This run uses the ASAP7 PDK with modified .lib files. The gates' delay, capacitance and power values were changed, so the results differ from those of the original ASAP7. The other PDK files (.lef, .gds, wire RC) are unchanged.

==> config.mk <==
export PLATFORM = asap7
export DESIGN_NAME = regfile_wb_arbiter
export DESIGN_NICKNAME = d
export VERILOG_FILES = /design/src/rtl/rv_regfile_pkg.sv /design/src/rtl/rr_arbiter.sv /design/src/rtl/regfile_wb_arbiter.sv
export SDC_FILE = /design/constraint.sdc
export NUM_CORES = 1
export LEC_CHECK = 0
export BUFFER_PORTS_ARGS = -buffer_cell BUFx2_ASAP7_75t_R
export CELL_PAD_IN_SITES_DETAIL_PLACEMENT = 0
export CELL_PAD_IN_SITES_GLOBAL_PLACEMENT = 2
export CORE_ASPECT_RATIO = 1.1
export CORE_UTILIZATION = 27
export CORNER = WC
export DETAILED_ROUTE_END_ITERATION = 7
export HOLD_SLACK_MARGIN = 6.0
export PLACE_DENSITY_LB_ADDON = 0.1
export SLEW_MARGIN = 25
export SYNTH_ARGS = -nofsm -noshare
export SYNTH_HDL_FRONTEND = slang
export SYNTH_SLANG_ARGS = --single-unit
export WC_NLDM_LIB_FILES = /design/modified/asap7sc7p5t_AO_RVT_SS_nldm_211120.lib /design/modified/asap7sc7p5t_INVBUF_RVT_SS_nldm_220122.lib /design/modified/asap7sc7p5t_OA_RVT_SS_nldm_211120.lib /design/modified/asap7sc7p5t_SIMPLE_RVT_SS_nldm_211120.lib /design/modified/asap7sc7p5t_SEQ_RVT_SS_nldm_220123.lib
==> constraint.sdc <==
# times in ps, capacitances in fF
create_clock -name clk_i -period 550 [get_ports clk_i]
set_clock_uncertainty 10 [all_clocks]
set_input_delay 27.5 -clock clk_i [delete_from_list [all_inputs] [get_ports clk_i]]
set_output_delay 27.5 -clock clk_i [all_outputs]
set_load 2 [all_outputs]
==> src/rtl/rv_regfile_pkg.sv <==
//------------------------------------------------------------------------------
// Module  : rv_regfile_pkg
// Purpose : Shared constants and types for the register-file writeback path.
//           Holds the data and index widths, the register count, the register
//           index type and the writeback-source enumeration.
// Revision: 1.0 - initial release
//------------------------------------------------------------------------------
`default_nettype none

package rv_regfile_pkg;

  localparam int XLEN       = 32;
  localparam int REG_ADDR_W = 5;
  localparam int NUM_REGS   = 32;

  typedef logic [REG_ADDR_W-1:0] reg_idx_t;

  // Requester index of each writeback source on the arbiter.
  typedef enum logic [1:0] {
    WB_ALU  = 2'd0,
    WB_LOAD = 2'd1,
    WB_LUI  = 2'd2,
    WB_JAL  = 2'd3
  } wb_src_e;

endpackage : rv_regfile_pkg

`default_nettype wire

==> src/rtl/rr_arbiter.sv <==
//------------------------------------------------------------------------------
// Module  : rr_arbiter
// Purpose : Round-robin arbiter with a registered priority pointer.
//           The search starts at the pointer. After a grant to requester k,
//           the pointer moves to (k+1) mod NUM_REQ. With no grant, it holds.
// Ports   : clk_i     - clock
//           reset_i   - asynchronous active-high reset (pointer -> 0)
//           req_i     - per-requester request
//           advance_i - a grant was accepted this cycle; move the pointer
//           grant_o   - one-hot grant (zero when no request)
// Revision: 1.0 - initial release
//------------------------------------------------------------------------------
`default_nettype none

module rr_arbiter #(
  parameter int NUM_REQ = 4
) (
  input  logic               clk_i,
  input  logic               reset_i,
  input  logic [NUM_REQ-1:0] req_i,
  input  logic               advance_i,
  output logic [NUM_REQ-1:0] grant_o
);

  localparam int PTR_W = (NUM_REQ > 1) ? $clog2(NUM_REQ) : 1;

  logic [PTR_W-1:0] ptr_q;
  logic [PTR_W-1:0] ptr_d;
  logic [PTR_W-1:0] idx;
  logic             found;
  int               pos;
  int               nxt;

  always_ff @(posedge clk_i or posedge reset_i) begin
    if (reset_i) begin
      ptr_q <= '0;
    end else begin
      ptr_q <= ptr_d;
    end
  end

  // Scan requesters from the pointer position, wrapping modulo NUM_REQ.
  // The first active request wins. If the grant is taken, the pointer moves
  // to the slot just past the winner.
  always_comb begin
    grant_o = '0;
    ptr_d   = ptr_q;
    found   = 1'b0;
    idx     = '0;
    pos     = 0;
    nxt     = 0;
    for (int off = 0; off < NUM_REQ; off++) begin
      pos = int'(ptr_q) + off;
      if (pos >= NUM_REQ) begin
        pos = pos - NUM_REQ;
      end
      idx = PTR_W'(pos);
      if (!found && req_i[idx]) begin
        found        = 1'b1;
        grant_o[idx] = 1'b1;
        nxt          = pos + 1;
        if (nxt >= NUM_REQ) begin
          nxt = 0;
        end
        if (advance_i) begin
          ptr_d = PTR_W'(nxt);
        end
      end
    end
  end

endmodule : rr_arbiter

`default_nettype wire

==> src/rtl/regfile_wb_arbiter.sv <==
//------------------------------------------------------------------------------
// Module  : regfile_wb_arbiter
// Purpose : Shares the register file's single write port between the ALU,
//           load, LUI and jump writeback sources. It uses a round-robin
//           arbiter and a registered write stage with one cycle of latency.
//           It also keeps a 32-entry pending-write scoreboard, so issue logic
//           can detect RAW hazards.
// Ports   : clk_i, reset_i        - clock, asynchronous active-high reset
//           req_valid_i/ready_o   - per-requester write handshake
//           req_rd_i, req_data_i  - packed destination/data (slot i at i*W)
//           wr_en_o/addr_o/data_o - registered register-file write port
//           issue_valid_i, issue_rd_i - destination reservation at issue
//           rs1_i, rs2_i, hazard_o    - source hazard query
//           busy_mask_o           - scoreboard contents
// Revision: 1.0 - initial release
//------------------------------------------------------------------------------
`default_nettype none

module regfile_wb_arbiter #(
  parameter int NUM_REQ    = 4,
  parameter int XLEN       = rv_regfile_pkg::XLEN,
  parameter int REG_ADDR_W = rv_regfile_pkg::REG_ADDR_W
) (
  input  logic                            clk_i,
  input  logic                            reset_i,
  input  logic [NUM_REQ-1:0]              req_valid_i,
  output logic [NUM_REQ-1:0]              req_ready_o,
  input  logic [NUM_REQ*REG_ADDR_W-1:0]   req_rd_i,
  input  logic [NUM_REQ*XLEN-1:0]         req_data_i,
  output logic                            wr_en_o,
  output logic [REG_ADDR_W-1:0]           wr_addr_o,
  output logic [XLEN-1:0]                 wr_data_o,
  input  logic                            issue_valid_i,
  input  logic [REG_ADDR_W-1:0]           issue_rd_i,
  input  logic [REG_ADDR_W-1:0]           rs1_i,
  input  logic [REG_ADDR_W-1:0]           rs2_i,
  output logic                            hazard_o,
  output logic [rv_regfile_pkg::NUM_REGS-1:0] busy_mask_o
);

  import rv_regfile_pkg::*;

  logic [NUM_REQ-1:0]    arb_grant;
  logic [NUM_REQ-1:0]    grant;
  logic                  hs;
  logic [REG_ADDR_W-1:0] sel_rd;
  logic [XLEN-1:0]       sel_data;

  logic                  wr_en_q,   wr_en_d;
  logic [REG_ADDR_W-1:0] wr_addr_q, wr_addr_d;
  logic [XLEN-1:0]       wr_data_q, wr_data_d;
  logic [NUM_REGS-1:0]   busy_q,    busy_d;

  rr_arbiter #(
    .NUM_REQ (NUM_REQ)
  ) u_rr_arbiter (
    .clk_i     (clk_i),
    .reset_i   (reset_i),
    .req_i     (req_valid_i),
    .advance_i (hs),
    .grant_o   (arb_grant)
  );

  // Ready is combinational. It is forced low while reset is asserted, so no
  // handshake can be counted during reset.
  assign grant       = reset_i ? '0 : arb_grant;
  assign req_ready_o = grant;
  assign hs          = |grant;

  // The grant is one-hot, so an OR-mux is enough to pick the winner's payload.
  always_comb begin
    sel_rd   = '0;
    sel_data = '0;
    for (int i = 0; i < NUM_REQ; i++) begin
      if (grant[i]) begin
        sel_rd   = sel_rd   | req_rd_i[i*REG_ADDR_W +: REG_ADDR_W];
        sel_data = sel_data | req_data_i[i*XLEN +: XLEN];
      end
    end
  end

  // Output stage. A write to x0 completes the handshake but never raises
  // wr_en. Address and data hold between writes.
  always_comb begin
    wr_en_d   = hs && (sel_rd != '0);
    wr_addr_d = hs ? sel_rd   : wr_addr_q;
    wr_data_d = hs ? sel_data : wr_data_q;
  end

  // Scoreboard. The outgoing write clears its bit, and a same-cycle issue to
  // the same register sets it again. The newer producer owns the register, so
  // set takes priority. Bit 0 never holds a reservation.
  always_comb begin
    busy_d = busy_q;
    if (wr_en_q) begin
      busy_d[wr_addr_q] = 1'b0;
    end
    if (issue_valid_i && (issue_rd_i != '0)) begin
      busy_d[issue_rd_i] = 1'b1;
    end
    busy_d[0] = 1'b0;
  end

  always_ff @(posedge clk_i or posedge reset_i) begin
    if (reset_i) begin
      wr_en_q   <= 1'b0;
      wr_addr_q <= '0;
      wr_data_q <= '0;
      busy_q    <= '0;
    end else begin
      wr_en_q   <= wr_en_d;
      wr_addr_q <= wr_addr_d;
      wr_data_q <= wr_data_d;
      busy_q    <= busy_d;
    end
  end

  assign wr_en_o     = wr_en_q;
  assign wr_addr_o   = wr_addr_q;
  assign wr_data_o   = wr_data_q;
  assign busy_mask_o = busy_q;

  // No bypass: a source whose producer is still pending reports a hazard.
  assign hazard_o = ((rs1_i != '0) && busy_q[rs1_i]) ||
                    ((rs2_i != '0) && busy_q[rs2_i]);

endmodule : regfile_wb_arbiter

`default_nettype wire

==> asap7_excerpts/config.mk <==
# Excerpt of asap7/config.mk
# A value set with ?= is a default, which the design's own settings replace.
export DONT_USE_CELLS          = *x1p*_ASAP7* *xp*_ASAP7*
export DONT_USE_CELLS          += SDF* ICG*
export IO_PLACER_H             ?= M4
export IO_PLACER_V             ?= M5
export MIN_ROUTING_LAYER       ?= M2
export MIN_CLK_ROUTING_LAYER   ?= M4
export MAX_ROUTING_LAYER       ?= M7
==> asap7_excerpts/tech.lef <==
# Excerpt of asap7/lef/asap7_tech_1x_201209.lef
LAYER M1
  TYPE ROUTING ;
  DIRECTION VERTICAL ;
  PITCH 0.036 ;
  WIDTH 0.018 ;
END M1
LAYER M2
  TYPE ROUTING ;
  DIRECTION HORIZONTAL ;
  WIDTH 0.018 ;
  PITCH 0.045 0.036 ;
END M2
LAYER M3
  TYPE ROUTING ;
  DIRECTION VERTICAL ;
  PITCH 0.036 ;
  WIDTH 0.018 ;
END M3
LAYER M4
  TYPE ROUTING ;
  DIRECTION HORIZONTAL ;
  PITCH 0.048 ;
  WIDTH 0.024 ;
END M4
LAYER M5
  TYPE ROUTING ;
  DIRECTION VERTICAL ;
  PITCH 0.048 ;
  WIDTH 0.024 ;
END M5
LAYER M6
  TYPE ROUTING ;
  DIRECTION HORIZONTAL ;
  PITCH 0.064 ;
  WIDTH 0.032 ;
END M6
LAYER M7
  TYPE ROUTING ;
  DIRECTION VERTICAL ;
  PITCH 0.064 ;
  WIDTH 0.032 ;
  TYPE ROUTING ;
  DIRECTION VERTICAL ;
END M7
# Excerpt of asap7/lef/asap7sc7p5t_28_R_1x_220121a.lef
SITE asap7sc7p5t
  CLASS CORE ;
  SIZE 0.054 BY 0.270 ;
END asap7sc7p5t
==> asap7_excerpts/setRC.tcl <==
# Excerpt of asap7/setRC.tcl
# kohm/um and fF/um, for estimates until the routed wires are extracted.
set_layer_rc -layer M2 -resistance 4.62311E-02 -capacitance 1.84542E-01
set_layer_rc -layer M3 -resistance 3.63251E-02 -capacitance 1.53955E-01
set_layer_rc -layer M4 -resistance 2.03083E-02 -capacitance 1.89434E-01
set_layer_rc -layer M5 -resistance 1.93005E-02 -capacitance 1.71593E-01
set_layer_rc -layer M6 -resistance 1.18619E-02 -capacitance 1.76146E-01
set_layer_rc -layer M7 -resistance 1.25311E-02 -capacitance 1.47030E-01
set_wire_rc -signal -resistance 3.23151E-02 -capacitance 1.73323E-01
set_wire_rc -clock -resistance 5.13971E-02 -capacitance 1.44549E-01
==> asap7_excerpts/modified/cells.lib <==
/* modified .lib (not the original values) */
/* Excerpt of the modified library that the flow read. It holds, for a selection of cell families,
   the type with the most instances after synthesis of the first run. It also covers part of the
   worst setup path after layout of the first run. Delay tables are given for some arcs of that
   path, cut to the rows and columns near its slews and loads. Where several tables fit an arc's
   edges, the slowest sets its delay; tables that set no delay on this path are left out. Further
   tables are examples, with their first few index points only. All files have the units and
   conditions of the first. Everything else is left out. */
/* /design/modified/asap7sc7p5t_AO_RVT_SS_nldm_211120.lib (modified) */
library (asap7sc7p5t_AO_RVT_SS_nldm_211120) {
  delay_model : table_lookup;
  capacitive_load_unit (1,ff);
  leakage_power_unit : "1pW";
  time_unit : "1ps";
  voltage_unit : "1V";
  nom_voltage : 0.63;
  lu_table_template (delay_template_7x7_x1) {
    variable_1 : input_net_transition;
    variable_2 : total_output_net_capacitance;
  }
  power_lut_template (power_template_7x7_x1) {
    variable_1 : input_transition_time;
    variable_2 : total_output_net_capacitance;
  }
  cell (AO21x1_ASAP7_75t_R) {
    area : 0.08748;
    leakage_power () {
      value : 1579.61;
    }
    pin (Y) {
      direction : output;
      function : "(A1 * A2) + (B)";
      timing () {
        related_pin : "A1";
        timing_sense : positive_unate;
        timing_type : combinational;
        cell_rise (delay_template_7x7_x1) {
          index_1 ("5, 10, 20");
          index_2 ("0.72, 1.44, 2.88");
          values ( \
            "25.021, 30.3453, 40.1547", \
            "26.3014, 31.6289, 41.4369", \
            "28.7779, 34.0706, 43.8818" \
          );
        }
      }
      internal_power () {
        related_pin : "B";
        when : "(!A1 * !A2)";
        rise_power (power_template_7x7_x1) {
          index_1 ("5, 10");
          index_2 ("0.72, 1.44, 2.88");
          values ( \
            "0.0850444, 0.0878343, 0.0899664", \
            "0.082581, 0.0854788, 0.0878123" \
          );
        }
      }
    }
    pin (A1) {
      direction : input;
      capacitance : 0.44762;
    }
    pin (A2) {
      direction : input;
      capacitance : 0.459579;
    }
    pin (B) {
      direction : input;
      capacitance : 0.460353;
    }
  }
}
/* /design/modified/asap7sc7p5t_INVBUF_RVT_SS_nldm_220122.lib (modified) */
library (asap7sc7p5t_INVBUF_RVT_SS_nldm_211120) {
  lu_table_template (delay_template_7x7_x1) {
    variable_1 : input_net_transition;
    variable_2 : total_output_net_capacitance;
  }
  cell (BUFx2_ASAP7_75t_R) {
    area : 0.0729;
    leakage_power () {
      value : 1452.14;
    }
    pin (Y) {
      direction : output;
      function : "A";
      timing () {
        related_pin : "A";
        timing_sense : positive_unate;
        timing_type : combinational;
        cell_rise (delay_template_7x7_x1) {
          index_1 ("80, 160");
          index_2 ("1.44, 2.88");
          values ( \
            "40.7973, 45.5328", \
            "53.0098, 58.0349" \
          );
        }
      }
    }
    pin (A) {
      direction : input;
      capacitance : 0.41533;
    }
  }
  cell (BUFx3_ASAP7_75t_R) {
    area : 0.08748;
    pin (Y) {
      direction : output;
      function : "A";
      timing () {
        related_pin : "A";
        timing_sense : positive_unate;
        timing_type : combinational;
        cell_rise (delay_template_7x7_x1) {
          index_1 ("10, 20, 40");
          index_2 ("23.04, 46.08");
          values ( \
            "62.0391, 104.972", \
            "65.2777, 108.214", \
            "71.1439, 114.092" \
          );
        }
        cell_fall (delay_template_7x7_x1) {
          index_1 ("20, 40, 80");
          index_2 ("5.76, 11.52");
          values ( \
            "34.0434, 42.7441", \
            "40.0885, 48.7855", \
            "49.8027, 58.694" \
          );
        }
      }
    }
    pin (A) {
      direction : input;
      capacitance : 0.48192;
    }
  }
  cell (INVx1_ASAP7_75t_R) {
    area : 0.04374;
    leakage_power () {
      value : 990.021;
    }
    pin (Y) {
      direction : output;
      function : "!A";
      timing () {
        related_pin : "A";
        timing_sense : negative_unate;
        timing_type : combinational;
        cell_rise (delay_template_7x7_x1) {
          index_1 ("5, 10, 20");
          index_2 ("0.72, 1.44");
          values ( \
            "7.35266, 10.8212", \
            "8.66207, 12.1546", \
            "11.2554, 14.8213" \
          );
        }
      }
    }
    pin (A) {
      direction : input;
      capacitance : 0.648218;
    }
  }
}
/* /design/modified/asap7sc7p5t_OA_RVT_SS_nldm_211120.lib (modified) */
library (asap7sc7p5t_OA_RVT_SS_nldm_211120) {
  lu_table_template (delay_template_7x7_x1) {
    variable_1 : input_net_transition;
    variable_2 : total_output_net_capacitance;
  }
  cell (OA21x2_ASAP7_75t_R) {
    area : 0.10206;
    leakage_power () {
      value : 1796.89;
    }
    pin (Y) {
      direction : output;
      function : "(A1 * B) + (A2 * B)";
      timing () {
        related_pin : "A1";
        timing_sense : positive_unate;
        timing_type : combinational;
        cell_rise (delay_template_7x7_x1) {
          index_1 ("20, 40");
          index_2 ("2.88, 5.76, 11.52");
          values ( \
            "41.3728, 51.6123, 70.7573", \
            "47.9591, 58.1202, 77.2661" \
          );
        }
      }
    }
    pin (A1) {
      direction : input;
      capacitance : 0.564306;
    }
    pin (A2) {
      direction : input;
      capacitance : 0.597216;
    }
    pin (B) {
      direction : input;
      capacitance : 0.584769;
    }
  }
  cell (OAI22x1_ASAP7_75t_R) {
    area : 0.1458;
    pin (Y) {
      direction : output;
      function : "(!A1 * !A2) + (!B1 * !B2)";
      timing () {
        related_pin : "A2";
        timing_sense : negative_unate;
        timing_type : combinational;
        when : "(!A1 * B1 * !B2)";
        cell_rise (delay_template_7x7_x1) {
          index_1 ("20, 40");
          index_2 ("0.72, 1.44");
          values ( \
            "19.9347, 24.8414", \
            "25.2333, 31.1037" \
          );
        }
      }
    }
    pin (A1) {
      direction : input;
      capacitance : 1.08501;
    }
    pin (A2) {
      direction : input;
      capacitance : 1.23727;
    }
    pin (B1) {
      direction : input;
      capacitance : 0.990191;
    }
    pin (B2) {
      direction : input;
      capacitance : 1.14232;
    }
  }
}
/* /design/modified/asap7sc7p5t_SIMPLE_RVT_SS_nldm_211120.lib (modified) */
library (asap7sc7p5t_SIMPLE_RVT_SS_nldm_211120) {
  lu_table_template (delay_template_7x7_x1) {
    variable_1 : input_net_transition;
    variable_2 : total_output_net_capacitance;
  }
  power_lut_template (power_template_7x7_x1) {
    variable_1 : input_transition_time;
    variable_2 : total_output_net_capacitance;
  }
  cell (AND3x1_ASAP7_75t_R) {
    area : 0.08748;
    leakage_power () {
      value : 1869.67;
    }
    pin (Y) {
      direction : output;
      function : "(A * B * C)";
      timing () {
        related_pin : "C";
        timing_sense : positive_unate;
        timing_type : combinational;
        cell_rise (delay_template_7x7_x1) {
          index_1 ("20, 40");
          index_2 ("0.72, 1.44, 2.88");
          values ( \
            "35.2109, 40.7288, 50.3567", \
            "38.7598, 44.2991, 53.9073" \
          );
        }
      }
    }
    pin (A) {
      direction : input;
      capacitance : 0.592561;
    }
    pin (B) {
      direction : input;
      capacitance : 0.552024;
    }
    pin (C) {
      direction : input;
      capacitance : 0.55117;
    }
  }
  cell (NAND2x1_ASAP7_75t_R) {
    area : 0.08748;
    leakage_power () {
      value : 989.303;
    }
    pin (Y) {
      direction : output;
      function : "(!A) + (!B)";
      timing () {
        related_pin : "A";
        timing_sense : negative_unate;
        timing_type : combinational;
        cell_rise (delay_template_7x7_x1) {
          index_1 ("5, 10");
          index_2 ("0.72, 1.44");
          values ( \
            "10.5673, 13.9181", \
            "11.7281, 15.1076" \
          );
        }
      }
      internal_power () {
        related_pin : "B";
        rise_power (power_template_7x7_x1) {
          index_1 ("5, 10");
          index_2 ("0.72, 1.44");
          values ( \
            "0.204381, 0.210774", \
            "0.195987, 0.203991" \
          );
        }
      }
    }
    pin (A) {
      direction : input;
      capacitance : 0.786164;
    }
    pin (B) {
      direction : input;
      capacitance : 0.785777;
    }
  }
  cell (NOR2x1_ASAP7_75t_R) {
    area : 0.08748;
    leakage_power () {
      value : 1501.31;
    }
    pin (Y) {
      direction : output;
      function : "(!A * !B)";
      timing () {
        related_pin : "A";
        timing_sense : negative_unate;
        timing_type : combinational;
        cell_rise (delay_template_7x7_x1) {
          index_1 ("5, 10");
          index_2 ("0.72, 1.44, 2.88");
          values ( \
            "9.2035, 12.2726, 18.3437", \
            "10.2807, 13.3725, 19.4686" \
          );
        }
      }
    }
    pin (A) {
      direction : input;
      capacitance : 1.06243;
    }
    pin (B) {
      direction : input;
      capacitance : 1.07989;
    }
  }
  cell (OR3x1_ASAP7_75t_R) {
    area : 0.08748;
    leakage_power () {
      value : 1189.72;
    }
    pin (Y) {
      direction : output;
      function : "(A) + (B) + (C)";
      timing () {
        related_pin : "A";
        timing_sense : positive_unate;
        timing_type : combinational;
        cell_rise (delay_template_7x7_x1) {
          index_1 ("5, 10, 20");
          index_2 ("0.72, 1.44, 2.88");
          values ( \
            "11.358, 14.2353, 19.749", \
            "12.3876, 15.2792, 20.8188", \
            "14.4411, 17.3173, 22.7939" \
          );
        }
      }
    }
    pin (A) {
      direction : input;
      capacitance : 0.472294;
    }
    pin (B) {
      direction : input;
      capacitance : 0.439377;
    }
    pin (C) {
      direction : input;
      capacitance : 0.439825;
    }
  }
  cell (TIEHIx1_ASAP7_75t_R) {
    area : 0.04374;
    leakage_power () {
      value : 0.756108;
    }
    pin (H) {
      direction : output;
      function : "1";
    }
  }
  cell (XNOR2x2_ASAP7_75t_R) {
    area : 0.16038;
    leakage_power () {
      value : 2755.17;
    }
    pin (Y) {
      direction : output;
      function : "(A * B) + (!A * !B)";
      timing () {
        related_pin : "A";
        timing_sense : positive_unate;
        timing_type : combinational;
        when : "B";
        cell_rise (delay_template_7x7_x1) {
          index_1 ("5, 10");
          index_2 ("1.44, 2.88");
          values ( \
            "27.0698, 32.0655", \
            "28.1932, 33.1907" \
          );
        }
      }
    }
    pin (A) {
      direction : input;
      capacitance : 0.956322;
    }
    pin (B) {
      direction : input;
      capacitance : 0.910318;
    }
  }
}
/* /design/modified/asap7sc7p5t_SEQ_RVT_SS_nldm_220123.lib (modified) */
library (asap7sc7p5t_SEQ_RVT_SS_nldm_220123) {
  lu_table_template (delay_template_7x7) {
    variable_1 : input_net_transition;
    variable_2 : total_output_net_capacitance;
  }
  power_lut_template (passive_power_template_7x1) {
    variable_1 : input_transition_time;
  }
  cell (DFFASRHQNx1_ASAP7_75t_R) {
    area : 0.37908;
    leakage_power () {
      value : 3083.38;
    }
    pin (QN) {
      direction : output;
      function : "IQN";
      timing () {
        related_pin : "CLK";
        timing_sense : non_unate;
        timing_type : rising_edge;
        cell_fall (delay_template_7x7) {
          index_1 ("20, 40, 80");
          index_2 ("2.88, 5.76");
          values ( \
            "77.6974, 92.2844", \
            "82.6064, 97.1834", \
            "90.454, 105.046" \
          );
        }
      }
    }
    pin (CLK) {
      direction : input;
      capacitance : 0.399263;
      internal_power () {
        when : "(!D * !RESETN * !SETN * !QN)";
        rise_power (passive_power_template_7x1) {
          index_1 ("5, 10");
          values ( \
            "0.26958, 0.267584" \
          );
        }
      }
    }
    pin (D) {
      direction : input;
      capacitance : 0.485586;
    }
    pin (RESETN) {
      direction : input;
      capacitance : 0.647703;
    }
    pin (SETN) {
      direction : input;
      capacitance : 0.944297;
    }
    ff (IQN,IQNN) {
      clear : "!SETN";
      clocked_on : "CLK";
      next_state : "!D";
      preset : "!RESETN";
    }
  }
}
Results with the modified .lib:
Use of the excerpt's cells after synthesis of the first run

Instances and area:

| library cell     | count | area of all instances (sq um) |
|---|---|---|
| INVx1            | 89    | 3.893 |
| AO21x1           | 80    | 6.998 |
| DFFASRHQNx1      | 71    | 26.915 |
| NAND2x1          | 61    | 5.336 |
| OA21x2           | 41    | 4.184 |
| BUFx2            | 30    | 2.187 |
| OR3x1            | 27    | 2.362 |
| AND3x1           | 26    | 2.274 |
| BUFx3            | 9     | 0.787 |
| OAI22x1          | 4     | 0.583 |
| NOR2x1           | 4     | 0.350 |
| XNOR2x2          | 1     | 0.160 |
| TIEHIx1          | 1     | 0.044 |
| other types (21) | 138   | 18.852 |
| all cells        | 582   | 74.927 |

Worst setup path after layout of the first run, arc by arc

Loads are pin plus wire capacitance. Wire resistance can move a delay away from a plain table lookup.

Path type: reg-to-output
Launch clock arrival: 77.3 ps

Arcs:

| library cell | arc       | edge in and out | wire delay to the input (ps) | input slew (ps) | fanout | load (fF) | arc delay (ps) |
|---|---|---|---|---|---|---|---|
| DFFASRHQNx1  | CLK -> QN | rise -> fall    | 0.0                          | 30.1            | 5      | 3.14      | 81.4 |
| BUFx3        | A -> Y    | fall -> fall    | 0.2                          | 45.0            | 11     | 9.19      | 45.8 |
| OAI22x1      | A2 -> Y   | fall -> rise    | 1.6                          | 35.5            | 1      | 0.65      | 23.5 |
| AND3x1       | C -> Y    | rise -> rise    | 0.1                          | 38.0            | 2      | 1.48      | 44.2 |
| OA21x2       | A1 -> Y   | rise -> rise    | 0.1                          | 29.5            | 2      | 3.90      | 47.8 |
| BUFx3        | A -> Y    | rise -> rise    | 0.5                          | 37.3            | 37     | 23.23     | 66.6 |
| BUFx2        | A -> Y    | rise -> rise    | 3.4                          | 109.9           | 1      | 2.28      | 48.1 |

Data arrival time: 440.7 ps
Required time: 512.5 ps
Setup slack: 71.8 ps

Results with the modified .lib:
==> results by stage, run 1 <==
Synth:
- The top cell type by total area after synthesis is DFFASRHQNx1_ASAP7_75t_R.
- The post-synthesis xor/xnor area fraction is 0.002140.
- The post-synthesis simple-gate area fraction is 0.1697.
- The dominant combinational cell family by area after synthesis is compound AO/OA/AOI/OAI gates.
- For this run, the number of Yosys warnings is 1.
- Synthesis produced a netlist whose cell count is 582.
- A synthesized cell averages 0.1287 um2.
- Ranked by total cell area, the synthesized netlist is headed by DFFASRHQNx1_ASAP7_75t_R, AO21x1_ASAP7_75t_R, AO222x2_ASAP7_75t_R.
- Of the post-synthesis cell area, the dominant cell type holds 0.3592.
- For this run, the register share of the synthesized area comes to 0.3592.
- The fraction of the mapped netlist area in compound gates came to 0.3532.
- The adder and majority cell fraction of the synthesized area is 0.
- The post-synthesis register bit count is 71.
- The netlist uses 34 different library cells.
- The netlist area before placement is 74.93 um2.

Timing:
- The total negative setup slack is 0 ps.
- The worst path in the final design needs a cycle of 478.2 ps, including I/O delays and setup.
- The count of pins over their slew limit is 0.
- At the pin with the least slew margin, the transition time is 173.3 ps.
- The final-report setup violation count is 0.
- The number of hold-slack violations in the final timing report is 0.
- Derived from the worst setup path, the maximum achievable clock frequency is 2091 MHz.
- Setup repair after global routing left no endpoint under its margin.
- The worst hold margin is 9.968 ps.
- In the finished design, the share of the clock period the worst path needs comes to 0.8694.
- The worst path setup slack after routing is 71.83 ps.
- In this run the tightest slew margin relative to its limit is 0.4584.

Layout:
- Relative to the synthesized area, the layout overhead comes to 34.93%.
- The share of final-layout standard cells stronger than drive strength 1 is 0.4717.
- The number of inserted filler cells in the final layout is 1455.
- At the end of the flow, the number of nets in the layout was 1084.
- Leaving out fill and tap cells, the most frequent cell in the layout is BUFx2_ASAP7_75t_R.
- The library cells used most frequently in the layout, excluding fill and tap cells, are BUFx2_ASAP7_75t_R, INVx1_ASAP7_75t_R, AO21x1_ASAP7_75t_R.
- The number of antenna diodes in the final layout is 0.

Hold path:
- The instance count along the most critical hold path is 3.
- In this run the most critical hold path is launched from req_data_i[31].
- The worst min-delay path category is input pin to register.
- For hold timing, the worst endpoint is wr_data_o[31].

Worst setup path:
- In this run the critical register-to-register path is captured at wr_data_o[31].
- The critical path goes through BUFx3 -> OAI22x1 -> AND3x1 -> OA21x2 -> BUFx3 -> BUFx2.
- The highest fanout seen on the critical path is 37.
- The slack of the worst reg-to-reg path is 78 ps.
- The most common cell type on the critical path is BUFx3_ASAP7_75t_R.
- The sort of element at the start of the critical path is a register.
- The longest individual stage delay on the worst path is 81 ps.
- Measured in cells, the most critical reg-to-reg path has a length of 6.
- The slowest cell on the critical path is DFFASRHQNx1_ASAP7_75t_R.
- The data required time at the worst endpoint is 513 ps.
- The critical path capture point type is an output pin.
- Data on the critical path arrives at its endpoint at 441 ps.
- The worst setup path is of the register to output pin kind.
- The start of the worst register-to-register path is u_rr_arbiter.ptr_q[0].

Global route:
- The global-route wire length before repair is 3610 um.
- The number of global-route vias before repair is 6814.
- Entering global routing, the biggest net connects 67 pins.
- For this run, the total global-route usage over all layers was measured as 0.08075.
- The residual overflow from global routing is 0.

Detailed routing:
- The post-route DRC violation count is 0.
- In the final routing, the length of wire on M2 measures 876 um.
- The number of nets with antenna violations after detailed routing is 0.
- The final layout contains routed wiring with a total length of 2372 um.
- The number of DRC markers after the initial detailed-route iteration is 138.
- The M4 routed wirelength is 264 um.
- The pre-antenna-repair detailed-routing pass consisted of 4 iterations.
- The total M3 wirelength after detailed routing is 1088 um.
- The via count normalized by instance count is 6.753.
- The post-detailed-route wirelength per cell is 2.268 um.
- The total number of vias is 7064.

Floorplan:
- The initial standard-cell utilization of the core is 0.2741.
- The area of the core is 273.4 um2.
- The floorplan row count is 64.
- The floorplan step defined a die boundary enclosing 348.2 um2.
- The number of top-level pins is 245.
- The horizontal die dimension is 17.88 um.
- The height of the chip is 19.47 um.

Pwr:
- The post-layout total power is 0.0009326 W.
- Across the VDD grid, the largest voltage drop is 2.133 mV.
- In this run the power density over the cells is 9224 mW/mm2.
- Summed over all cells, the static leakage comes to 823.8 nW.

CTS:
- The number of hold-repair buffers added at the cts stage is 45.
- The clock passes through at most 2 buffers.
- The clock reaches the later pin of the worst-skew pair after 78 ps.
- The count of instances resized after the clock tree is built is 0.
- Clock tree synthesis selected as its root buffer the cell BUFx4_ASAP7_75t_R.
- The clock-pin transition on the worst setup and hold timing paths is 30 ps.
- Once the clock tree was built, the setup fixing pass inserted 0 buffers.
- The number of clock buffers added by TritonCTS is 9.
- The TritonCTS sink count is 71.
- The H-tree was split into 3 levels.
- The CTS tree is done.

Run:
- The number of violations of the max-capacitance limit is 0.

Status:
- The flow ran to the end, and the final reports show no timing, DRC or antenna violations.

Place:
- The total of buffers placed on input and output ports is 243.
- The worst slack at placement is 82.78 ps.
- The congestion estimate from routability-driven global placement came to 0.5696.
- The HPWL after detailed placement is 1935 um.
[cell usage after synthesis]
master,count
NOR2x1_ASAP7_75t_R,4
OA211x2_ASAP7_75t_R,29
AND2x2_ASAP7_75t_R,4
BUFx2_ASAP7_75t_R,30
TIEHIx1_ASAP7_75t_R,1
NOR3x1_ASAP7_75t_R,1
NAND2x1_ASAP7_75t_R,61
AND3x1_ASAP7_75t_R,26
AND4x1_ASAP7_75t_R,7
AND5x1_ASAP7_75t_R,1
OAI22x1_ASAP7_75t_R,4
AO21x1_ASAP7_75t_R,80
BUFx12f_ASAP7_75t_R,3
NOR3x2_ASAP7_75t_R,1
OR3x1_ASAP7_75t_R,27
OR5x1_ASAP7_75t_R,2
XNOR2x2_ASAP7_75t_R,1
OA21x2_ASAP7_75t_R,41
OAI21x1_ASAP7_75t_R,23
AO32x1_ASAP7_75t_R,1
OA33x2_ASAP7_75t_R,1
AO221x1_ASAP7_75t_R,3
OR2x2_ASAP7_75t_R,2
TIELOx1_ASAP7_75t_R,1
AOI21x1_ASAP7_75t_R,11
DFFASRHQNx1_ASAP7_75t_R,71
AOI211x1_ASAP7_75t_R,1
BUFx6f_ASAP7_75t_R,6
BUFx3_ASAP7_75t_R,9
OR4x1_ASAP7_75t_R,2
INVx2_ASAP7_75t_R,1
NOR2x2_ASAP7_75t_R,1
INVx1_ASAP7_75t_R,89
AO222x2_ASAP7_75t_R,37
[per-layer routing]
metal | track usage | up-vias | part of all wire
M1 | - | 2668 | -
M2 | 0.1695 | 3789 | 0.37
M3 | 0.1533 | 460 | 0.46
M4 | 0.04189 | 147 | 0.11
M5 | 0.03262 | 0 | 0.060
M6 | 0 | 0 | 0
M7 | 0 | - | 0
[registers in the layout, summed over array words and instances (netlist names)]
| register | flops |
|---|---|
| wr_data_o | 32 |
| busy_mask_o | 31 |
| wr_addr_o | 5 |
| u_rr_arbiter.ptr_q | 2 |
| wr_en_o | 1 |
[metrics by stage]
step / area [um2] / utilization / std cells
after floorplan: 78.00 / - / 652
after global placement: 95.69 / 0.3500 / 983
after detailed placement: 95.69 / 0.3500 / 983
after CTS: 100.9 / 0.3690 / 1043
after global routing: 101.1 / 0.3698 / 1046
final: 101.1 / 0.3698 / 1046
[where the power goes]
part / internal [W] / switching, W / leakage (nW)
combinational: 0.000280 / 0.000223 / 659
clock: 0.0000518 / 0.0000420 / 28.5
sequential: 0.000275 / 0.0000599 / 136
[worst max-delay path by stage]
stage,to,start
after floorplan,wr_en_o,reset_i
after global placement,wr_data_o[31],u_rr_arbiter.ptr_q[0]
after CTS,req_ready_o[0],u_rr_arbiter.ptr_q[1]
after detailed placement,wr_data_o[31],u_rr_arbiter.ptr_q[0]
after global routing,req_ready_o[0],u_rr_arbiter.ptr_q[1]
final,req_ready_o[0],u_rr_arbiter.ptr_q[1]
[layout make-up]
type	count	area, um2	area share
Multi-Input combinational cell	371	39.34	0.3891
Sequential cell	71	26.91	0.2662
Timing Repair Buffer	299	22.09	0.2185
Inverter	90	3.966	0.03923
Tap cell	128	3.732	0.03692
Tie cell	72	3.149	0.03115
Clock buffer	12	1.706	0.01687
Clock inverter	3	0.2041	0.002019
[worst max-delay path, delay by kind of cell (launching register included)]
kind / cells / cell delay (ps)
buf+inv: 3 / 160
flops: 1 / 81
compound gates: 2 / 71
simple gates: 1 / 44
[logic make-up after synthesis]
| logic type | Yosys count |
|---|---|
| compound gates | 231 |
| simple gates | 139 |
| buf+inv | 138 |
| flops | 71 |
| other cells | 2 |
| xor+xnor | 1 |
Power figures use the tool's default switching activity.
==> run 2, diff against run 1 <==
--- a/config.mk
+++ b/config.mk
@@ -9,7 +9,7 @@
 export CELL_PAD_IN_SITES_DETAIL_PLACEMENT = 0
 export CELL_PAD_IN_SITES_GLOBAL_PLACEMENT = 2
 export CORE_ASPECT_RATIO = 1.1
-export CORE_UTILIZATION = 27
+export CORE_UTILIZATION = 30
 export CORNER = WC
 export DETAILED_ROUTE_END_ITERATION = 7
 export HOLD_SLACK_MARGIN = 6.0
==> constraint.sdc (replaced) <==
# times in ps, capacitances in fF
create_clock -name clk_i -period 490 [get_ports clk_i]
set_clock_uncertainty 10 [all_clocks]
set_input_delay 24.5 -clock clk_i [delete_from_list [all_inputs] [get_ports clk_i]]
set_output_delay 24.5 -clock clk_i [all_outputs]
set_load 2 [all_outputs]
Results with the modified .lib:
==> results by stage, run 2 (same netlist as run 1, synthesis figures left out) <==
Worst setup path:
- The longest individual stage delay on the worst path is 95 ps (+14 ps).
- The data required time at the worst endpoint was 456 ps (-57 ps).
- The worst endpoint data arrival time is 430 ps (-10 ps).
- Traced cell by cell, the critical path runs through BUFx3 -> OA211x2 -> OA21x2 -> BUFx3 -> BUFx2.
- The sort of element at the start of the critical path is a register.
- The highest fanout seen on the critical path is 37 (unchanged).
- The slowest cell on the critical path is DFFASRHQNx1_ASAP7_75t_R.
- In this design, the critical path's most frequently occurring cell is BUFx3_ASAP7_75t_R.
- By startpoint and endpoint, the worst setup path is classified as register to output pin.
- The critical path capture point type is an output pin.

Detailed routing:
- The via count normalized by instance count came to 6.613 (-2.1%).
- The final wirelength is 2265 um (-4.5%).
- The number of nets with antenna violations after detailed routing is 0 (unchanged).
- The count of TritonRoute iterations in the first routing pass is 4 (unchanged).
- The number of DRC markers after the initial detailed-route iteration is 133 (-3.6%).
- The total number of vias is 6950 (-1.6%).
- The post-route DRC violation count came to 0 (unchanged).
- The post-detailed-route wirelength per cell is 2.155 um (-5.0%).

Timing:
- Setup repair after global routing left no endpoint under its margin.
- The slew of the pin with the lowest slew margin is 128.5 ps (-44.78 ps).
- The headroom to the max-slew limit was 0.5984 (+0.1399).
- The final-report setup violation count is 0 (unchanged).
- The total negative setup slack is 0 ps (unchanged).
- The share of the clock period used by the worst path is 0.9489.
- The worst hold margin was 11.43 ps (+1.457 ps).
- The number of hold-slack violations in the final timing report came to 0 (unchanged).
- The count of pins over their slew limit is 0 (unchanged).
- The shortest clock period the worst path allows after layout is 464.9 ps.
- The maximum clock frequency is 2151 MHz.

CTS:
- The tree is rooted in a BUFx4_ASAP7_75t_R.
- The TritonCTS sink count came to 71 (unchanged).
- The clock-pin transition on the worst setup and hold timing paths is 28 ps (-2 ps).
- The number of buffers inserted during clock tree synthesis is 9 (unchanged).
- The maximum buffer depth of the clock tree was 2 (unchanged).
- The clock latency reported for the late side of the worst-skew pair is 76 ps (-2 ps).
- TritonCTS built the clock tree.
- The count of instances resized after the clock tree is built was 0 (unchanged).
- The H-tree depth is 3 (unchanged).

Pwr:
- The maximum resistive drop on vdd is 2.178 mV (+2.1%).
- The switching share of power is 0.3458 (-0.002550).
- The share of total power in the clock network is 0.099 (-0.002).
- The logic gate share of total power was 0.542 (+0.002).
- The power per cell area is 10290 mW/mm2 (+12%).
- The internal power of the cells is 0.0006888 W (+14%).
- The proportion of power drawn by flip-flops and latches came to 0.359 (about the same).
- The leakage dissipation is 851.3 nW (+3.3%).
- The switching power is 0.0003646 W (+12%).

Place:
- The total of buffers placed on input and output ports came to 243 (unchanged).
- The final RePlAce weighted congestion is 0.5620 (-1.3%).
- The standard cell area after detailed placement came to 96.21 um2 (+0.55%).
- The HPWL after detailed placement is 1878 um (-3.0%).

Layout:
- The share of final-layout standard cells stronger than drive strength 1 was 0.4779 (+0.006256).
- The most common cell after layout, fill and taps aside is BUFx2_ASAP7_75t_R.
- The number of inserted filler cells in the final layout is 1363 (-6.3%).
- The number of flip-flops under the largest register name is 32 (unchanged).
- In the layout the commonest cells are BUFx2_ASAP7_75t_R, INVx1_ASAP7_75t_R, AO21x1_ASAP7_75t_R.
- The number of antenna cells inserted is 0 (unchanged).
- From synthesis to final layout, the design area changed by 36.78%.
- The final layout net count came to 1095 (+1.0%).
- The summed area of non-filler cells in the final layout is 102.5 um2 (+1.4%).

Global route:
- The global-route wire length before repair is 3424 um (-5.2%).
- The pin count of the biggest net entering global routing is 60 (-10%).
- The residual overflow from global routing is 0 (unchanged).
- The overall routing resource usage is 0.08529 (+0.004535).
- The number of global-route vias before repair came to 6941 (+1.9%).

Floorplan:
- The floorplan row count is 61 (-4.7%).
- The number of top-level pins came to 245 (unchanged).
- The horizontal die dimension is 17.07 um (-4.6%).
- The height of the chip was 18.58 um (-4.6%).
- The area of the core came to 247.2 um2 (-9.6%).
- The area enclosed by the die boundary is 317.0 um2 (-8.9%).
- The initial standard-cell utilization of the core is 0.3030 (+0.02899).

Run:
- The number of violations of the max-capacitance limit was 0 (unchanged).

Hold path:
- The tightest min-delay check is of the input pin to register type.

Status:
- The flow ran to the end, and the final reports show no timing, DRC or antenna violations.
==> run 2: cell types whose count changed in the layout (fill, tap and decap cells not counted) <==
| cell | change |
|---|---|
| BUFx3_ASAP7_75t_R | +3 |
| BUFx6f_ASAP7_75t_R | +3 |
| BUFx2_ASAP7_75t_R | +3 |
| BUFx16f_ASAP7_75t_R | +2 |
==> run 2: stage by stage <==
stage            util  power (W)  setup slack (ps)  cells
3_3_place_gp   0.3891  0.0009476             52.98    983
5_1_grt        0.4145   0.001098             5.560   1051
3_5_place_dp   0.3891  0.0009520             49.16    983
6_report       0.4145   0.001054             25.06   1051
4_1_cts        0.4110   0.001062             19.57   1046
2_1_floorplan       -  0.0008093             53.00    652
==> run 2: final timing paths <==
kind                                       start                    end  slack (ps)  cells past startpoint
min reg2reg                       busy_mask_o[2]         busy_mask_o[2]          67                      1
min                                 req_rd_i[19]                wr_en_o          11                      3
max in group asynchronous                reset_i          wr_data_o[24]         303                      8
max reg2reg                u_rr_arbiter.ptr_q[1]  u_rr_arbiter.ptr_q[0]          51                      8
min in group asynchronous                reset_i  u_rr_arbiter.ptr_q[1]          21                      5
max                        u_rr_arbiter.ptr_q[0]         req_ready_o[0]          25                      5
==> run 2: worst max-delay path, delay by kind of cell, from the launching register on <==
| family | cells | cell delay, ps |
|---|---|---|
| buf+inv | 3 | 146 |
| flops | 1 | 95 |
| compound gates | 2 | 109 |
==> run 2: power groups by stage <==
stage / sequential, W / combinational (W) / clock, W
after CTS: 0.000379 / 0.000577 / 0.000106
after detailed placement: 0.000383 / 0.000569 / 0
final: 0.000378 / 0.000572 / 0.000104
after floorplan: 0.000361 / 0.000448 / 0
after global placement: 0.000382 / 0.000566 / 0
after global routing: 0.000385 / 0.000603 / 0.000111
==> run 2: layout make-up <==
cell class / count / area (um2) / share of cell area
Clock inverter: 3 / 0.2041 / 0.001992
Tap cell: 122 / 3.558 / 0.03471
Timing Repair Buffer: 310 / 23.65 / 0.2308
Sequential cell: 71 / 26.91 / 0.2626
Tie cell: 72 / 3.149 / 0.03073
Multi-Input combinational cell: 371 / 39.34 / 0.3838
Clock buffer: 12 / 1.706 / 0.01665
Inverter: 90 / 3.966 / 0.03870
==> run 2: what timing repair did <==
item                                   4_1_cts  5_1_grt
endpoints found under the hold margin       75        3
setup buffers                                0        0
hold buffers                                48        3
==> run 2: routing by layer <==
layer | up-vias | track usage | wire length [um]
M7 | - | 0 | 0
M6 | 0 | 0 | 0
M5 | 0 | 0.03294 | 134
M4 | 139 | 0.04497 | 260
M3 | 427 | 0.1708 | 1081
M2 | 3694 | 0.1704 | 789
M1 | 2690 | - | -
==> run 3, diff against run 2 <==
--- a/config.mk
+++ b/config.mk
@@ -12,6 +12,7 @@
 export CORE_UTILIZATION = 30
 export CORNER = WC
 export DETAILED_ROUTE_END_ITERATION = 7
+export GPL_ROUTABILITY_DRIVEN = 0
 export HOLD_SLACK_MARGIN = 6.0
 export PLACE_DENSITY_LB_ADDON = 0.1
 export SLEW_MARGIN = 25
--- a/constraint.sdc
+++ b/constraint.sdc
@@ -3,4 +3,4 @@
 set_clock_uncertainty 10 [all_clocks]
 set_input_delay 24.5 -clock clk_i [delete_from_list [all_inputs] [get_ports clk_i]]
 set_output_delay 24.5 -clock clk_i [all_outputs]
-set_load 2 [all_outputs]
+set_load 5 [all_outputs]
Results with the modified .lib:
==> results by stage, run 3 (same netlist as run 1, synthesis figures left out) <==
Place:
- The standard cell area after detailed placement is 96.21 um2 (unchanged).
- The total of buffers placed on input and output ports was 243 (unchanged).
- The HPWL after detailed placement was 1878 um (unchanged).

CTS:
- The TritonCTS sink count is 71 (unchanged).
- The clock latency reported for the late side of the worst-skew pair is 76 ps (about the same).
- The number of buffers inserted during clock tree synthesis was 9 (unchanged).
- The maximum buffer depth of the clock tree came to 2 (unchanged).
- The H-tree depth was 3 (unchanged).
- The CTS tree is done.
- The count of instances resized after the clock tree is built is 0 (unchanged).
- The clock-pin transition on the worst setup and hold timing paths is 28 ps (about the same).
- The clock root buffer is BUFx4_ASAP7_75t_R.

Layout:
- The area of the multi-input gates is 39.34 um2 (unchanged).
- The area taken by flip-flops and latches is 26.91 um2 (unchanged).
- The library cell used most frequently in the layout, excluding fill and tap cells, is BUFx2_ASAP7_75t_R.
- The share of final-layout standard cells stronger than drive strength 1 is 0.4791 (+0.001122).
- The final layout net count is 1097 (+0.18%).
- The number of inserted filler cells in the final layout is 1368 (+0.37%).
- The number of flip-flops under the largest register name is 32 (unchanged).
- The summed area of non-filler cells in the final layout is 102.7 um2 (+0.17%).
- The number of antenna cells inserted is 0 (unchanged).
- The top cell types in the final layout, fill and taps aside, are BUFx2_ASAP7_75t_R, INVx1_ASAP7_75t_R, AO21x1_ASAP7_75t_R.
- The utilization of the core after routing is 0.4152 (+0.0007070).
- The relative area change from synthesis to final layout is 37.01%.

Floorplan:
- The floorplan row count came to 61 (unchanged).
- The number of top-level pins is 245 (unchanged).
- The horizontal die dimension is 17.07 um (unchanged).
- The area enclosed by the die boundary is 317.0 um2 (unchanged).
- The initial standard-cell utilization of the core came to 0.3030 (unchanged).
- The area of the core is 247.2 um2 (unchanged).
- The height of the chip was 18.58 um (unchanged).

Worst setup path:
- The setup path with the least slack is of type register to output pin.
- The data required time at the worst endpoint is 456 ps (about the same).
- The worst endpoint data arrival time is 430 ps (about the same).
- The sort of element at the start of the critical path is a register.
- The critical path capture point type is an output pin.
- The highest fanout seen on the critical path is 37 (unchanged).

Global route:
- The residual overflow from global routing is 0 (unchanged).
- The pin count of the biggest net entering global routing is 60 (unchanged).
- The number of global-route vias before repair is 6941 (unchanged).
- The global-route wire length before repair was 3424 um (unchanged).
- The overall routing resource usage was 0.08529 (unchanged).

Timing:
- The final-report setup violation count is 0 (unchanged).
- The headroom to the max-slew limit came to 0.5982 (about the same).
- The count of pins over their slew limit is 0 (unchanged).
- The maximum clock frequency is 2155 MHz (+0.18%).
- The share of the clock period used by the worst path is 0.9472 (-0.001697).
- The shortest clock period the worst path allows after layout is 464.1 ps (-0.8313 ps).
- The total negative setup slack is 0 ps (unchanged).
- The number of hold-slack violations in the final timing report is 0 (unchanged).
- Setup repair after global routing left no endpoint under its margin.
- The slew of the pin with the lowest slew margin is 128.6 ps (+0.06566 ps).

Pwr:
- The post-layout total power is 0.001144 W (+8.5%).
- The leakage dissipation is 853.5 nW (+0.26%).
- The maximum resistive drop on vdd came to 2.463 mV (+13%).
- The power per cell area is 11140 mW/mm2 (+8.3%).

Detailed routing:
- The final wirelength is 2267 um (about the same).
- The number of DRC markers after the initial detailed-route iteration is 140 (+5.3%).
- The total number of vias came to 6954 (+0.058%).
- The post-detailed-route wirelength per cell is 2.153 um (-0.10%).
- The count of TritonRoute iterations in the first routing pass is 4 (unchanged).
- The post-route DRC violation count is 0 (unchanged).
- The via count normalized by instance count was 6.604 (-0.13%).
- The number of nets with antenna violations after detailed routing is 0 (unchanged).

Run:
- The number of violations of the max-capacitance limit is 0 (unchanged).

Hold path:
- The worst min-delay path category is input pin to register.

Status:
- The flow ran to the end, and the final reports show no timing, DRC or antenna violations.
[run 3: cell types whose count changed in the layout (fill, tap and decap cells not counted), sizes merged]
cell / before / now
BUF: 322 / 324
[run 3: through the flow]
step / setup WS (ps) / hold WS [ps] / cells
finish: 25.89 / 11.44 / 1053
global route: 2.720 / 6.792 / 1053
CTS: 11.75 / 6.092 / 1046
detailed placement: 49.16 / 47.14 / 983
global placement: 52.98 / 47.26 / 983
floorplan: 48.28 / 32.79 / 652
[run 3: area by class of cell]
class                   instances  area share
clock buffers                  12     0.01662
clock inverters                 3    0.001988
inverters                      90     0.03863
multi-input cells             371      0.3832
well taps                     122     0.03465
flip-flops and latches         71      0.2622
tie cells                      72     0.03068
repair buffers                312      0.2321
[run 3: timing repair]
action,in CTS,in global routing
setup buffers,0,2
hold endpoints to repair,75,3
endpoints found under the setup margin,0,1
hold buffers,48,3
[run 3: power by group]
part           switching, W  internal [W]
clock             0.0000460     0.0000581
sequential        0.0000682      0.000309
combinational      0.000335      0.000326
total              0.000449      0.000693
[run 3: final timing paths]
path | startpoint | end | slack [ps] | depth (start not counted)
max reg2reg | u_rr_arbiter.ptr_q[1] | u_rr_arbiter.ptr_q[0] | 52 | 8
max in group asynchronous | reset_i | wr_data_o[24] | 303 | 8
min reg2reg | busy_mask_o[2] | busy_mask_o[2] | 67 | 1
min in group asynchronous | reset_i | u_rr_arbiter.ptr_q[1] | 21 | 5
min | req_rd_i[19] | wr_en_o | 11 | 3
max | u_rr_arbiter.ptr_q[1] | req_ready_o[0] | 26 | 5
[run 3: worst max-delay path, cell delays in order, from the launching register on]
cell and delay, ps:
DFFASRHQNx1_ASAP7_75t_R 102, OAI22x1_ASAP7_75t_R 33, AND3x1_ASAP7_75t_R 45, OA21x2_ASAP7_75t_R 47, BUFx3_ASAP7_75t_R 66, BUFx2_ASAP7_75t_R 57
[run 3: metal layers]
metal / vias up / track usage / routed length [um]
M5: 0 / 0.03294 / 134
M7: - / 0 / 0
M4: 145 / 0.04497 / 262
M3: 430 / 0.1708 / 1085
M1: 2694 / - / -
M6: 0 / 0 / 0
M2: 3685 / 0.1704 / 785
